**config.mk**
```make
export PLATFORM = ihp-sg13g2
export DESIGN_NAME = fetch_unit_flat
export DESIGN_NICKNAME = d
export VERILOG_FILES = /design/src/rtl/fetch_if.sv /design/src/rtl/fetch_unit.sv /design/src/flat_wrapper.sv
export SDC_FILE = /design/constraint.sdc
export NUM_CORES = 1
export LEC_CHECK = 0
export BUFFER_PORTS_ARGS = -buffer_cell sg13g2_buf_2
export CAP_MARGIN = 20
export CORE_MARGIN = 24
export CORE_UTILIZATION = 35
export DETAILED_ROUTE_END_ITERATION = 7
export PLACE_DENSITY = 0.63
export SKIP_LAST_GASP = 1
export SLEW_MARGIN = 15
export SYNTH_ARGS = -nofsm -noshare
export SYNTH_HDL_FRONTEND = slang
export SYNTH_SLANG_ARGS = --single-unit
```
**constraint.sdc**
```tcl
create_clock -name clk -period 1.5 [get_ports clk]
set_input_delay 0.225 -clock clk [delete_from_list [all_inputs] [get_ports clk]]
set_output_delay 0.225 -clock clk [all_outputs]
set_load 0.005 [all_outputs]
```
**src/rtl/fetch_if.sv**
```systemverilog
// Fetch-stage bus bundle: redirect inputs, I-cache request/response and decode handshake.
interface fetch_if #(
    parameter int unsigned ADDR_SIZE  = 32,
    parameter int unsigned INSTR_SIZE = 32
);
    logic                  is_exception;
    logic                  is_jump;
    logic                  is_branch;
    logic [ADDR_SIZE-1:0]  pc_jump;
    logic [ADDR_SIZE-1:0]  pc_branch;
    logic                  icache_req;
    logic [ADDR_SIZE-1:0]  icache_addr;
    logic                  icache_hit;
    logic [INSTR_SIZE-1:0] icache_data;
    logic                  dec_valid;
    logic [INSTR_SIZE-1:0] dec_instr;
    logic [ADDR_SIZE-1:0]  dec_pc;
    logic                  dec_ready;

    modport master (
        input  is_exception, is_jump, is_branch, pc_jump, pc_branch,
        output icache_req, icache_addr,
        input  icache_hit, icache_data,
        output dec_valid, dec_instr, dec_pc,
        input  dec_ready
    );

    modport slave (
        output is_exception, is_jump, is_branch, pc_jump, pc_branch,
        input  icache_req, icache_addr,
        output icache_hit, icache_data,
        input  dec_valid, dec_instr, dec_pc,
        output dec_ready
    );
endinterface

```
**src/rtl/fetch_unit.sv**
```systemverilog
// Instruction fetch stage: PC selection, I-cache request/miss stall, {pc,instr} FIFO to decode.
// Optional performance counters enabled by defining FETCH_PERF_EN.
module fetch_unit #(
    parameter int unsigned           ADDR_SIZE   = 32,
    parameter int unsigned           INSTR_SIZE  = 32,
    parameter int unsigned           QUEUE_DEPTH = 4,
    parameter logic [ADDR_SIZE-1:0]  RESET_PC    = ADDR_SIZE'('h00001000),
    parameter logic [ADDR_SIZE-1:0]  EXC_VECTOR  = ADDR_SIZE'('h00002000),
    parameter int unsigned           PC_STEP     = 4
) (
    input  logic       clk,
    input  logic       reset,
    fetch_if.master    bus
`ifdef FETCH_PERF_EN
    ,
    output logic [31:0] perf_fetched,
    output logic [31:0] perf_miss_cyc,
    output logic [31:0] perf_redirect
`endif
);

    localparam int unsigned PTR_W = (QUEUE_DEPTH > 1) ? $clog2(QUEUE_DEPTH) : 1;
    localparam int unsigned CNT_W = PTR_W + 1;

    typedef enum logic [1:0] {S_IDLE, S_RUN, S_MISS, S_FULL} state_e;

    state_e                 state_q, state_d;
    logic [ADDR_SIZE-1:0]   pc_q, pc_d;
    logic [CNT_W-1:0]       count_q, count_d;
    logic [PTR_W-1:0]       rd_ptr_q, rd_ptr_d;
    logic [PTR_W-1:0]       wr_ptr_q, wr_ptr_d;
    logic [ADDR_SIZE-1:0]   mem_pc_q    [QUEUE_DEPTH];
    logic [INSTR_SIZE-1:0]  mem_instr_q [QUEUE_DEPTH];

    logic                   redirect_c;
    logic [ADDR_SIZE-1:0]   target_c;
    logic                   req_c;
    logic                   push_c;
    logic                   pop_c;
    logic                   full_c;

    // Redirect target, exception > jump > branch
    always_comb begin
        redirect_c = bus.is_exception | bus.is_jump | bus.is_branch;
        target_c   = bus.pc_branch;
        if (bus.is_exception)   target_c = EXC_VECTOR;
        else if (bus.is_jump)   target_c = bus.pc_jump;
    end

    // Full check looks at the registered count only
    assign full_c = (count_q == CNT_W'(QUEUE_DEPTH));
    assign push_c = req_c & bus.icache_hit & ~redirect_c;
    assign pop_c  = (count_q != '0) & bus.dec_ready & ~redirect_c;

    // FSM state register
    always_ff @(posedge clk) begin
        if (reset) state_q <= S_IDLE;
        else       state_q <= state_d;
    end

    // FSM next state
    always_comb begin
        state_d = state_q;
        unique case (state_q)
            S_IDLE: state_d = S_RUN;
            S_RUN: begin
                if (redirect_c)                 state_d = S_RUN;
                else if (full_c && !pop_c)      state_d = S_FULL;
                else if (req_c && !bus.icache_hit) state_d = S_MISS;
            end
            S_MISS: if (redirect_c || bus.icache_hit) state_d = S_RUN;
            S_FULL: if (redirect_c || pop_c)          state_d = S_RUN;
            default: state_d = S_IDLE;
        endcase
    end

    // FSM outputs
    always_comb begin
        req_c = 1'b0;
        if ((state_q == S_RUN || state_q == S_MISS) && !full_c) req_c = 1'b1;
    end

    // PC and FIFO bookkeeping; a redirect flushes and drops the same-cycle hit/pop
    always_comb begin
        pc_d     = pc_q;
        count_d  = count_q;
        rd_ptr_d = rd_ptr_q;
        wr_ptr_d = wr_ptr_q;
        if (redirect_c) begin
            pc_d     = target_c;
            count_d  = '0;
            rd_ptr_d = '0;
            wr_ptr_d = '0;
        end else begin
            if (push_c) begin
                pc_d     = pc_q + ADDR_SIZE'(PC_STEP);
                wr_ptr_d = wr_ptr_q + PTR_W'(1);
            end
            if (pop_c) rd_ptr_d = rd_ptr_q + PTR_W'(1);
            unique case ({push_c, pop_c})
                2'b10:   count_d = count_q + CNT_W'(1);
                2'b01:   count_d = count_q - CNT_W'(1);
                default: count_d = count_q;
            endcase
        end
    end

    always_ff @(posedge clk) begin
        if (reset) begin
            pc_q     <= RESET_PC;
            count_q  <= '0;
            rd_ptr_q <= '0;
            wr_ptr_q <= '0;
        end else begin
            pc_q     <= pc_d;
            count_q  <= count_d;
            rd_ptr_q <= rd_ptr_d;
            wr_ptr_q <= wr_ptr_d;
        end
    end

    // FIFO storage needs no reset; validity is tracked by count_q
    always_ff @(posedge clk) begin
        if (!reset && push_c) begin
            mem_pc_q[wr_ptr_q]    <= pc_q;
            mem_instr_q[wr_ptr_q] <= bus.icache_data;
        end
    end

    assign bus.icache_req  = req_c;
    assign bus.icache_addr = pc_q;
    assign bus.dec_valid   = (count_q != '0);
    assign bus.dec_pc      = mem_pc_q[rd_ptr_q];
    assign bus.dec_instr   = mem_instr_q[rd_ptr_q];

`ifdef FETCH_PERF_EN
    logic [31:0] perf_fetched_q, perf_miss_cyc_q, perf_redirect_q;

    // Saturating event counters
    always_ff @(posedge clk) begin
        if (reset) begin
            perf_fetched_q  <= '0;
            perf_miss_cyc_q <= '0;
            perf_redirect_q <= '0;
        end else begin
            if (push_c && perf_fetched_q != '1)              perf_fetched_q  <= perf_fetched_q + 32'd1;
            if (state_q == S_MISS && perf_miss_cyc_q != '1)  perf_miss_cyc_q <= perf_miss_cyc_q + 32'd1;
            if (redirect_c && perf_redirect_q != '1)         perf_redirect_q <= perf_redirect_q + 32'd1;
        end
    end

    assign perf_fetched  = perf_fetched_q;
    assign perf_miss_cyc = perf_miss_cyc_q;
    assign perf_redirect = perf_redirect_q;
`endif

endmodule

```
**src/flat_wrapper.sv**
```systemverilog
// flat-port wrapper written by rule: the top's interface ports become plain ports
module fetch_unit_flat 
#(
    parameter int unsigned           ADDR_SIZE   = 32,
    parameter int unsigned           INSTR_SIZE  = 32,
    parameter int unsigned           QUEUE_DEPTH = 4,
    parameter logic [ADDR_SIZE-1:0]  RESET_PC    = ADDR_SIZE'('h00001000),
    parameter logic [ADDR_SIZE-1:0]  EXC_VECTOR  = ADDR_SIZE'('h00002000),
    parameter int unsigned           PC_STEP     = 4
)
  (clk, reset, bus_is_exception, bus_is_jump, bus_is_branch, bus_pc_jump, bus_pc_branch, bus_icache_req, bus_icache_addr, bus_icache_hit, bus_icache_data, bus_dec_valid, bus_dec_instr, bus_dec_pc, bus_dec_ready);
  fetch_if #(.ADDR_SIZE(ADDR_SIZE), .INSTR_SIZE(INSTR_SIZE)) bus_i ();
  input  logic clk;
  input  logic reset;
  input wire logic [$bits(bus_i.is_exception)-1:0] bus_is_exception;
  input wire logic [$bits(bus_i.is_jump)-1:0] bus_is_jump;
  input wire logic [$bits(bus_i.is_branch)-1:0] bus_is_branch;
  input wire logic [$bits(bus_i.pc_jump)-1:0] bus_pc_jump;
  input wire logic [$bits(bus_i.pc_branch)-1:0] bus_pc_branch;
  output wire logic [$bits(bus_i.icache_req)-1:0] bus_icache_req;
  output wire logic [$bits(bus_i.icache_addr)-1:0] bus_icache_addr;
  input wire logic [$bits(bus_i.icache_hit)-1:0] bus_icache_hit;
  input wire logic [$bits(bus_i.icache_data)-1:0] bus_icache_data;
  output wire logic [$bits(bus_i.dec_valid)-1:0] bus_dec_valid;
  output wire logic [$bits(bus_i.dec_instr)-1:0] bus_dec_instr;
  output wire logic [$bits(bus_i.dec_pc)-1:0] bus_dec_pc;
  input wire logic [$bits(bus_i.dec_ready)-1:0] bus_dec_ready;
  assign bus_i.is_exception = bus_is_exception;
  assign bus_i.is_jump = bus_is_jump;
  assign bus_i.is_branch = bus_is_branch;
  assign bus_i.pc_jump = bus_pc_jump;
  assign bus_i.pc_branch = bus_pc_branch;
  assign bus_icache_req = bus_i.icache_req;
  assign bus_icache_addr = bus_i.icache_addr;
  assign bus_i.icache_hit = bus_icache_hit;
  assign bus_i.icache_data = bus_icache_data;
  assign bus_dec_valid = bus_i.dec_valid;
  assign bus_dec_instr = bus_i.dec_instr;
  assign bus_dec_pc = bus_i.dec_pc;
  assign bus_i.dec_ready = bus_dec_ready;
  fetch_unit #(.ADDR_SIZE(ADDR_SIZE), .INSTR_SIZE(INSTR_SIZE), .QUEUE_DEPTH(QUEUE_DEPTH), .RESET_PC(RESET_PC), .EXC_VECTOR(EXC_VECTOR), .PC_STEP(PC_STEP)) u_core (.clk(clk), .reset(reset), .bus(bus_i));
endmodule
```
Yosys cells after proc, flatten, opt, wreduce, memory -nomap -nowiden
Memories as Yosys holds them, arrays and structs flattened. A register that Yosys moved wholly into a read port is not among the register bits. Cells that the tools add are included. Widths: inputs -> output; s select.

Bits in registers: 41. Bits in writable memories: 256. Bits of input ports: 103. Word-level logic and storage cells: 63. Memories: 2.

Add/sub/neg operators: 5. Equality and inequality tests: 9. Muxes and demuxes: 18. Bitwise gates (word level): 7. Reduce and logical (&&, ||, !) cells: 17.

Memories: u_core.mem_instr_q (depth 4, width 32, read ports 1, clocked after Yosys merged registers in 1, write ports 1, line fetch_unit.sv:33) `logic [INSTR_SIZE-1:0] mem_instr_q [QUEUE_DEPTH];`; u_core.mem_pc_q (depth 4, width 32, read ports 1, clocked after Yosys merged registers in 1, write ports 1, line fetch_unit.sv:32) `logic [ADDR_SIZE-1:0] mem_pc_q [QUEUE_DEPTH];`.

Operators by type and width (number): $mux 32 (4); $add 32x3->32 const B (1); $mux 2 (9); $pmux 2 s4 (1); $eq 2x2->1 const B (3); $pmux 3 s2 (1); $add 2x1->2 const B (2); $and 1x1->1 (4); $eq 2x1->1 const B (2); $logic_and 1x1->1 (4); $logic_not 1->1 (4); $ne 2x1->1 const B (2); $ne 4x1->1 const B (1); $reduce_bool 2->1 (2); $add 3x1->3 const B (1); $eq 3x3->1 const B (1); $logic_or 1x1->1 (3); $mux 1 (3); $reduce_and 3->1 (1); $reduce_bool 3->1 (1); $sub 3x1->3 const B (1); $logic_not 2->1 (1); $or 1x1->1 (2); $reduce_or 2->1 (1); $not 1->1 (1).

Longest topological paths before layout
Gate-level depths: netlist of run 1.

Word-level depth: 9. Depth in mapped cells: 9. Gate-level depth less buffers: 5.

Worst setup path before layout of run 1
No wires, ideal clock.

Path kind: register to register. Start: register u_core.pc_q[5] (netlist: u_core.bus.icache_addr[5]). End: register u_core.pc_q[31] (netlist: u_core.bus.icache_addr[31]). Data arrival time: 1.164 ns. Data required time: 1.362 ns. Path slack: 0.198 ns. Cell stages (with the launch flop): 9. Clock period less this slack: 1.302 ns. Path through: dfrbpq_1 -> buf_8 -> nand4_1 -> buf_2 -> nor4_2 -> buf_8 -> and3_1 -> mux2_1 -> a221oi_1.

Cells in the longest elaborated chain, start to end: 3.

Ends and longest elaborated chain: start, declared (line fetch_unit.sv:28) `logic [ADDR_SIZE-1:0] pc_q, pc_d;`; start signal, assigned (line fetch_unit.sv:115) `pc_q <= pc_d;`; $add 32x3->32 (line fetch_unit.sv:96) `pc_d = pc_q + ADDR_SIZE'(PC_STEP);`; $mux 32 (line fetch_unit.sv:95) `if (push_c) begin`; $mux 32 (line fetch_unit.sv:89) `if (redirect_c) begin`.

No other way between the ends. The select of a mux whose other input is x is not followed. A chain may end at the register's enable or synchronous reset.

Final worst setup path of run 1
Start: register u_core.pc_q[3] (netlist: u_core.bus.icache_addr[3]). End: register u_core.pc_q[31] (netlist: u_core.bus.icache_addr[31]).

The elaborated chain is that of the path after synthesis.

==> reports/metrics.csv, run 1 <==
metric,value,unit
outcome,finished clean,
Root Driver,buf_8,
Tot Pwr,19.0,mW
Max Fanout on Critical Path,6,
total die area,0.104,mm2
RD Place Congestion,0.535,
# DRC,0,
Register Area,0.0146,mm2
Final Hold Fails,0,
Slowest cell on crit path,dfrbpq_2,
Slew @ Worst Pin,323,ps
Total Routing Usage GR,0.0676,
max-fanout violation count,0,
gr ovfl total,0,
CORE AREA,0.0747,mm2
maximum vdd drop,8460,uV
synth warn,1,
die outline height,323,um
Die X,323,um
Worst-path clk slew,30,ps
Critical Path AT,1600,ps
Antenna diodes,0,
Pins Over Slew Limit,0,
"area leader, netlist",dfrbpq_1,
Worst Hold Margin,98.2,ps
largest net degree at the start of global routing,9,
CTS tree,done,
FMAX,703,MHz
Mapped Area,0.0264,mm2
n_taps,0,
post-synth top area share,0.554,
main combinational cell family by area after synthesis,multiplexers,
Worst Hold Class,in -> reg,
TritonRoute pass-1 iters,5,
Syn Area/Cell,25.0,um2
most frequent cell after synthesis,dfrbpq_1,
nets,1784,
Post-synth top cells,"dfrbpq_1, mux2_1, mux4_1",
RSZ-0062 raised after global routing,yes,
P_leak,2830,nW
Avg WL per Cell,32.4,um
io pins,201,
Critical path buffers and inverters,3,
CTS H-tree lvls,3,
Clock Sink Count,299,
"Largest stage delay, worst path",210,ps
ANT nets after route,0,
initial antenna violation count,0,
Worst-Skew Late Latency,320,ps
area delta synth->final,24.9,%
max_slew headroom,0.871,
Area contributors post-synth,"dfrbpq_1, mux2_1, mux4_1, buf_8, a21oi_1",
Netlist cell types,37,
"Period Utilization, post-route",0.949,
vias per cell,5.77,
Starting Density,0.354,
layout cell share with drive strength beyond 1,0.205,
Pwr Density,577,mW/mm2
Place WS,-319,ps
vias in the first global route,10500,
# hold bufs at CTS,0,
register area share after synthesis,0.554,
post-route minimum period,1420,ps
startpoint class of the critical path,flop,
area of the multi-input gates,0.0103,mm2
Mapped Cells,1058,
Port Buffers,200,
total CTS buffers,47,
global-route wire length before repair,80300,um
fin worst setup slack,77.0,ps
simple-gate share of the synthesized area,0.0656,
crit path capture type,flop,
Worst EP required,1680,ps
Max clock buf depth,3,
final wirelength,54500,um
synthesized flop and latch total,299,
critical path class,reg -> reg,
maximum capacitance violations,0,
row count,72,
vias post-DR,9704,
# fillers,4266,
XOR/XNOR Fraction of Synth Area,0.00549,
mux cell area share after synthesis,0.278,
Most used DFF post-synth,dfrbpq_1,
DP Wirelength,42900,um
Fin Clk Skew,9.92,ps
crit-path cells,nand4_1 > buf_2 > nor4_2 > buf_4 > buf_1 > and3_1 > mux2_1 > a221oi_1,
compound-gate portion of the synthesized area,0.0424,
1st-iter DRT viols,436,
Final Setup Violations,0,
Top Family by Delay on Critical Path,simple AND/OR/NAND/NOR gates,
## area by class of cell
cell class / instances / share of cell area
flip-flops and latches: 299 / 0.444
repair buffers: 374 / 0.111
clock buffers: 50 / 0.0628
inverters: 21 / 0.00352
multi-input cells: 639 / 0.313
tie cells: 299 / 0.0658
## state kept, by name, indices dropped and copies added (netlist names), named ones only
| signal | flops |
|---|---|
| u_core.mem_instr_q | 128 |
| u_core.bus.icache_addr | 32 |
| u_core.state_q | 2 |
| u_core.mem_pc_q | 128 |
| u_core.wr_ptr_q | 2 |
| u_core.count_q | 3 |
| u_core.rd_ptr_q | 2 |
## worst paths after layout
kind / from / to / slack (ps) / depth (start not counted)
worst min-delay path: reset / u_core.bus.icache_addr[14] / 100 / 2
worst max-delay path: u_core.bus.icache_addr[3] / u_core.bus.icache_addr[31] / 80 / 8
worst max register to register: u_core.bus.icache_addr[3] / u_core.bus.icache_addr[31] / 80 / 8
worst min register to register: u_core.mem_instr_q[1][23] / u_core.mem_instr_q[1][23] / 310 / 1
## metal layers
metal   part of all wire  GRT usage  routed length, um  up-vias
Metal5                 0          0                  0        -
Metal4             0.019    0.00110               1050        0
Metal3              0.45      0.111              24800      163
Metal2              0.53      0.164              28700     4419
Metal1                 -          -                  -     5122
## cell usage in the layout, fill, tap and decap left out, drive strengths merged, types with 14 or more instances in the layout
| cell type | Yosys | routed |
|---|---|---|
| a21o | 14 | 14 |
| a21oi | 38 | 38 |
| a22oi | 19 | 19 |
| buf | 98 | 424 |
| dfrbpq | 299 | 299 |
| inv | 21 | 21 |
| mux2 | 270 | 270 |
| mux4 | 64 | 64 |
| nand2 | 23 | 23 |
| nand3 | 20 | 20 |
| nand4 | 20 | 20 |
| nor2 | 41 | 41 |
| nor3 | 20 | 20 |
| o21ai | 32 | 32 |
| tiehi | 1 | 299 |
## through the flow
stage,std cells,TNS (ps),util,cell area (um2)
6_report,1682,0,0.442,33000
2_1_floorplan,1356,0,-,28600
4_1_cts,1678,0,0.439,32800
3_3_place_gp,1624,-19780,0.410,30700
5_1_grt,1682,-17.7,0.442,33000
3_5_place_dp,1624,-32090,0.410,30700
## where the power goes
group	total, mW	internal, mW	switching, mW
Sequential	11.2	11.1	0.0910
Combinational	1.04	0.557	0.482
Clock	6.76	4.40	2.36
## cell families after synthesis
kind of cell,count (synthesis)
buf+inv,119
compound gates,110
flops,299
simple gates,185
xor+xnor,10
mux,334
other cells,1
## repair_timing
item / CTS / global route
setup buffers: 4 / 4
gates cloned: 0 / 0
setup endpoints to repair: 254 / 50
pin swaps: 4 / 3
resized for setup: 9 / 22
Note: power is estimated with default switching activity, not from simulation.
==> run 2, diff against run 1 <==
==> constraint.sdc (replaced) <==
create_clock -name clk -period 1.5 [get_ports clk]
set_input_delay 0.15 -clock clk [delete_from_list [all_inputs] [get_ports clk]]
set_output_delay 0.15 -clock clk [all_outputs]
set_load 0.005 [all_outputs]
==> reports/metrics.csv, run 2 (same netlist as run 1, synthesis figures left out) <==
metric,value,unit
outcome,finished clean,
"Period Utilization, post-route",0.946,
CTS H-tree lvls,3,
FMAX,705,MHz
vias in the first global route,10400,
Pwr Density,576,mW/mm2
critical path class,reg -> reg,
RSZ-0062 raised after global routing,yes,
Reg2Reg Setup Slack,80,ps
Worst-Skew Late Latency,320,ps
Root Driver,buf_8,
Max Fanout on Critical Path,8,
max_slew headroom,0.872,
Critical Path AT,1620,ps
global-route wire length before repair,79600,um
area of the multi-input gates,0.0103,mm2
Place WS,-88.7,ps
CTS tree,done,
final instance area,0.0330,mm2
Final Setup Violations,0,
final core utilization,0.442,
post-route minimum period,1420,ps
total CTS buffers,47,
io pins,201,
DP Wirelength,42700,um
TritonRoute pass-1 iters,5,
Die X,323,um
R2R cell count,8,
initial antenna violation count,0,
largest net degree at the start of global routing,9,
Avg WL per Cell,32.1,um
crit path capture type,flop,
# DRC,0,
CP endpoint,u_core.mem_instr_q[0][11],
Placed Cells incl. Taps,1612,
Worst EP required,1700,ps
worst r2r dst,u_core.mem_instr_q[0][11],
final wirelength,54200,um
maximum capacitance violations,0,
Placed Area,0.0305,mm2
most frequent cells in the layout,"tiehi, dfrbpq_1, mux2_1, buf_2, buf_1",
ANT nets after route,0,
total die area,0.104,mm2
P_leak,2830,nW
vias per cell,5.69,
Worst Hold Class,in -> reg,
Pins Over Slew Limit,0,
Starting Density,0.354,
nets,1788,
Fin Clk Skew,6.77,ps
n_taps,0,
Final Hold Fails,0,
max-fanout violation count,0,
gr ovfl total,0,
"commonest non-fill, non-tap cell in the layout",tiehi,
Hold Startpoint,bus_icache_data[4],
area delta synth->final,25.0,%
RR Startpoint,u_core.state_q[0],
maximum vdd drop,21300,uV
Total Routing Usage GR,0.0670,
die outline height,323,um
RD Place Congestion,0.539,
vias post-DR,9588,
Antenna diodes,0,
layout cell share with drive strength beyond 1,0.202,
Worst-path clk slew,30,ps
startpoint class of the critical path,flop,
CORE AREA,0.0747,mm2
Slew @ Worst Pin,320,ps
# fillers,4260,
1st-iter DRT viols,452,
Clock Sink Count,299,
fin cells,1686,
Max clock buf depth,3,
fin worst setup slack,80.8,ps
Port Buffers,200,
origin of the worst setup path,u_core.state_q[0],
row count,72,
Register Area,0.0147,mm2
-- run 2: cell types whose count changed in the layout (fill, tap and decap cells not counted), moves of 2 or more --
| cell | before | now |
|---|---|---|
| buf_16 | 43 | 41 |
| buf_4 | 34 | 31 |
| buf_8 | 21 | 23 |
| dlygate4sd3_1 | 0 | 7 |
-- run 2: critical path, cell delays in order, from the launching register on --
cell	delay, ps
dfrbpq_1	190
nand2b_2	140
a221oi_1	150
buf_2	140
inv_2	40
or4_1	250
buf_8	130
buf_2	120
mux2_1	140
-- run 2: layout make-up --
type	count	area share
Clock buffer	50	0.0627
Inverter	21	0.00352
Timing Repair Buffer	378	0.111
Sequential cell	299	0.444
Multi-Input combinational cell	639	0.313
Tie cell	299	0.0657
-- run 2: worst min-delay path by stage --
stage | end | slack [ps] | cells after the start
after floorplan | u_core.mem_instr_q[0][0] | 280 | 1
after global placement | u_core.bus.icache_addr[6] | 300 | 2
after detailed placement | u_core.bus.icache_addr[6] | 300 | 2
after CTS | u_core.mem_instr_q[0][3] | 7 | 2
after global routing | u_core.mem_instr_q[0][22] | 0.6 | 2
final | u_core.mem_instr_q[1][4] | 50 | 2
-- run 2: metrics by stage --
stage | total power, mW | hold slack, ps | setup TNS [ps]
finish | 19.0 | 50.9 | 0
floorplan | 11.9 | 281 | 0
global route | 19.6 | 0.613 | -608
CTS | 19.1 | 6.56 | -0.432
detailed placement | 12.4 | 303 | -3080
global placement | 12.3 | 303 | -3250
-- run 2: power by group --
group          internal, mW  switching [mW]
clock network          4.40            2.35
registers              11.1          0.0979
logic                 0.562           0.480
-- run 2: per-layer routing --
metal | global-route usage | routed length (um) | vias to the layer above
Metal5 | 0 | 13 | -
Metal4 | 0.000245 | 825 | 2
Metal3 | 0.111 | 24300 | 143
Metal2 | 0.162 | 29100 | 4295
Metal1 | - | - | 5148
-- run 2: what timing repair did --
| item | CTS | global route |
|---|---|---|
| setup buffers | 2 | 15 |
| gates resized for setup | 11 | 33 |
| hold endpoints to repair | 1 | 12 |
| pin swaps | 1 | 8 |
| hold buffers | 1 | 6 |
| setup endpoints to repair | 101 | 250 |
==> run 3, diff against run 2 <==
--- a/config.mk
+++ b/config.mk
@@ -5,12 +5,13 @@
 export SDC_FILE = /design/constraint.sdc
 export NUM_CORES = 1
 export LEC_CHECK = 0
+export ABC_AREA = 1
 export BUFFER_PORTS_ARGS = -buffer_cell sg13g2_buf_2
 export CAP_MARGIN = 20
 export CORE_MARGIN = 24
-export CORE_UTILIZATION = 35
+export CORE_UTILIZATION = 58
 export DETAILED_ROUTE_END_ITERATION = 7
-export PLACE_DENSITY = 0.63
+export PLACE_DENSITY = 0.92
 export SKIP_LAST_GASP = 1
 export SLEW_MARGIN = 15
 export SYNTH_ARGS = -nofsm -noshare
==> reports/metrics.csv, run 3 <==
metric,value,unit
synth warn,1,
startpoint class of the critical path,flop,
critical path class,reg -> reg,
Register Area,0.0147,mm2
P_leak,893,nW
Clock Power Share,0.351,
"Largest stage delay, worst path",200,ps
Max clock buf depth,3,
gr ovfl total,0,
vias in the first global route,13900,
CORE AREA,0.0438,mm2
Mapped Cells,1657,
R2R cell count,14,
initial antenna violation count,0,
crit path capture type,flop,
total CTS buffers,47,
max_slew headroom,0.911,
most frequent cell after synthesis,nand2_1,
switching share of power,0.163,
synthesized flop and latch total,299,
DP Wirelength,46900,um
fin worst setup slack,-514,ps
Pwr Density,570,mW/mm2
Critical path buffers and inverters,1,
Pins Over Slew Limit,0,
"Period Utilization, post-route",1.34,
area delta synth->final,30.2,%
register area share after synthesis,0.567,
outcome,finished with violations,
"commonest non-fill, non-tap cell in the layout",nand2_1,
Psw,3.12,mW
Slowest cell on crit path,dfrbpq_2,
maximum vdd drop,15400,uV
RSZ-0062 raised after global routing,yes,
Worst-path clk slew,30,ps
Top Family by Delay on Critical Path,simple AND/OR/NAND/NOR gates,
violated checks,setup timing,
Mapped Area,0.0258,mm2
post-route minimum period,2010,ps
Tot Pwr,19.2,mW
nets,2446,
TritonRoute pass-1 iters,5,
Post-synth top cells,"nand2_1, dfrbpq_1, o21ai_1",
Netlist cell types,23,
# DRC,0,
Area contributors post-synth,"dfrbpq_1, nand2_1, o21ai_1, a21oi_1, buf_1",
Port Buffers,200,
Final Setup Violations,16,
Slew @ Worst Pin,222,ps
vias per cell,6.03,
maximum capacitance violations,0,
RD Place Congestion,0.602,
Most used DFF post-synth,dfrbpq_1,
Worst Hold Class,in -> reg,
ANT nets after route,0,
final wirelength,61800,um
Max Fanout on Critical Path,5,
Critical Path AT,2200,ps
most frequent CP cell,nor3_2,
Fin Clk Skew,6.93,ps
Placed Cells incl. Taps,2279,
layout cell share with drive strength beyond 1,0.171,
Comb power frac,0.058,
Syn Area/Cell,15.6,um2
row count,55,
Total Routing Usage GR,0.119,
Reg power frac,0.591,
"area leader, netlist",dfrbpq_1,
Final Hold Fails,0,
FMAX,497,MHz
area of the multi-input gates,0.00980,mm2
CTS H-tree lvls,3,
max-fanout violation count,0,
CTS tree,done,
vias post-DR,14100,
Starting Density,0.590,
Worst-Skew Late Latency,310,ps
Antenna diodes,0,
crit-path cells,inv_4 > nor3_2 > nand4_1 > nor3_2 > nand4_1 > nor3_2 > nand4_1 > nor3_2 > nand4_1 > nor3_2 > nand2_2 > o21ai_1 > nand2_1 > a21oi_2,
# fillers,1688,
Die X,259,um
WHS Path Cells,3,
1st-iter DRT viols,1099,
io pins,201,
largest net degree at the start of global routing,9,
Setup TNS,-5700,ps
fin cells,2344,
total die area,0.0671,mm2
global-route wire length before repair,94900,um
CP Depth,14,
Clock Sink Count,299,
most frequent cells in the layout,"nand2_1, tiehi, dfrbpq_1, o21ai_1, buf_2",
post-synth top area share,0.567,
n_taps,0,
die outline height,259,um
Internal,16.1,mW
Avg WL per Cell,26.4,um
Worst EP required,1690,ps
Root Driver,buf_8,
[run 3: worst reg2reg max path, stage by stage (launching register included)]
cell and delay [ps]:
dfrbpq_2 200, inv_4 30, nor3_2 110, nand4_1 160
nor3_2 130, nand4_1 170, nor3_2 120, nand4_1 190
nor3_2 120, nand4_1 150, nor3_2 120, nand2_2 130
o21ai_1 120, nand2_1 90, a21oi_2 60
[run 3: metrics by stage]
stage / setup slack (ps) / util / hold slack [ps] / cell area [um2]
final: -514 / 0.768 / 76.8 / 33600
after global routing: -706 / 0.768 / 58.2 / 33600
after CTS: -481 / 0.762 / 0.0424 / 33400
after detailed placement: -477 / 0.713 / 281 / 31200
after global placement: -403 / 0.712 / 277 / 31200
after floorplan: -631 / - / 268 / 28000
[run 3: repair_timing]
item | 4_1_cts | 5_1_grt
setup buffers | 4 | 11
gates cloned | 0 | 0
hold endpoints to repair | 0 | 1
pin swaps | 4 | 12
hold buffers | 0 | 1
setup endpoints to repair | 116 | 137
gates resized for setup | 23 | 47
[run 3: cell families after synthesis]
| logic type | synth area share |
|---|---|
| AND/OR/NAND/NOR | 0.169 |
| XOR/XNOR | 0.00112 |
| buffers and inverters | 0.0560 |
| flip-flops | 0.567 |
| multiplexers | 0.00421 |
| AO/OA/AOI/OAI | 0.203 |
| other | 0.000281 |
[run 3: power groups by stage]
stage                     sequential (mW)  combinational [mW]  clock (mW)
after global routing                 11.3                1.25        7.01
after floorplan                      11.4               0.547           0
after global placement               11.4                1.03           0
after CTS                            11.3                1.09        6.73
after detailed placement             11.4                1.07           0
final                                11.3                1.12        6.73
[run 3: area by class of cell]
class	instances	share of cell area
Sequential cell	299	0.436
Multi-Input combinational cell	1134	0.292
Timing Repair Buffer	463	0.130
Tie cell	299	0.0645
Clock buffer	50	0.0616
Inverter	99	0.0168
[run 3: final timing paths]
| check | from | endpoint | slack (ps) |
|---|---|---|---|
| max reg2reg | u_core.bus.icache_addr[4] | u_core.bus.icache_addr[30] | -510 |
| max | u_core.bus.icache_addr[4] | u_core.bus.icache_addr[30] | -510 |
| min reg2reg | u_core.mem_pc_q[0][3] | u_core.mem_pc_q[0][3] | 290 |
| min | bus_icache_data[22] | u_core.mem_instr_q[3][22] | 80 |
[run 3: metal layers]
metal / share of wire / routed length [um] / vias up / global-route usage
Metal1: - / - / 6894 / -
Metal2: 0.50 / 31100 / 6524 / 0.304
Metal3: 0.43 / 26600 / 701 / 0.179
Metal4: 0.066 / 4060 / 6 / 0.00673
Metal5: 0.00083 / 51 / - / 0
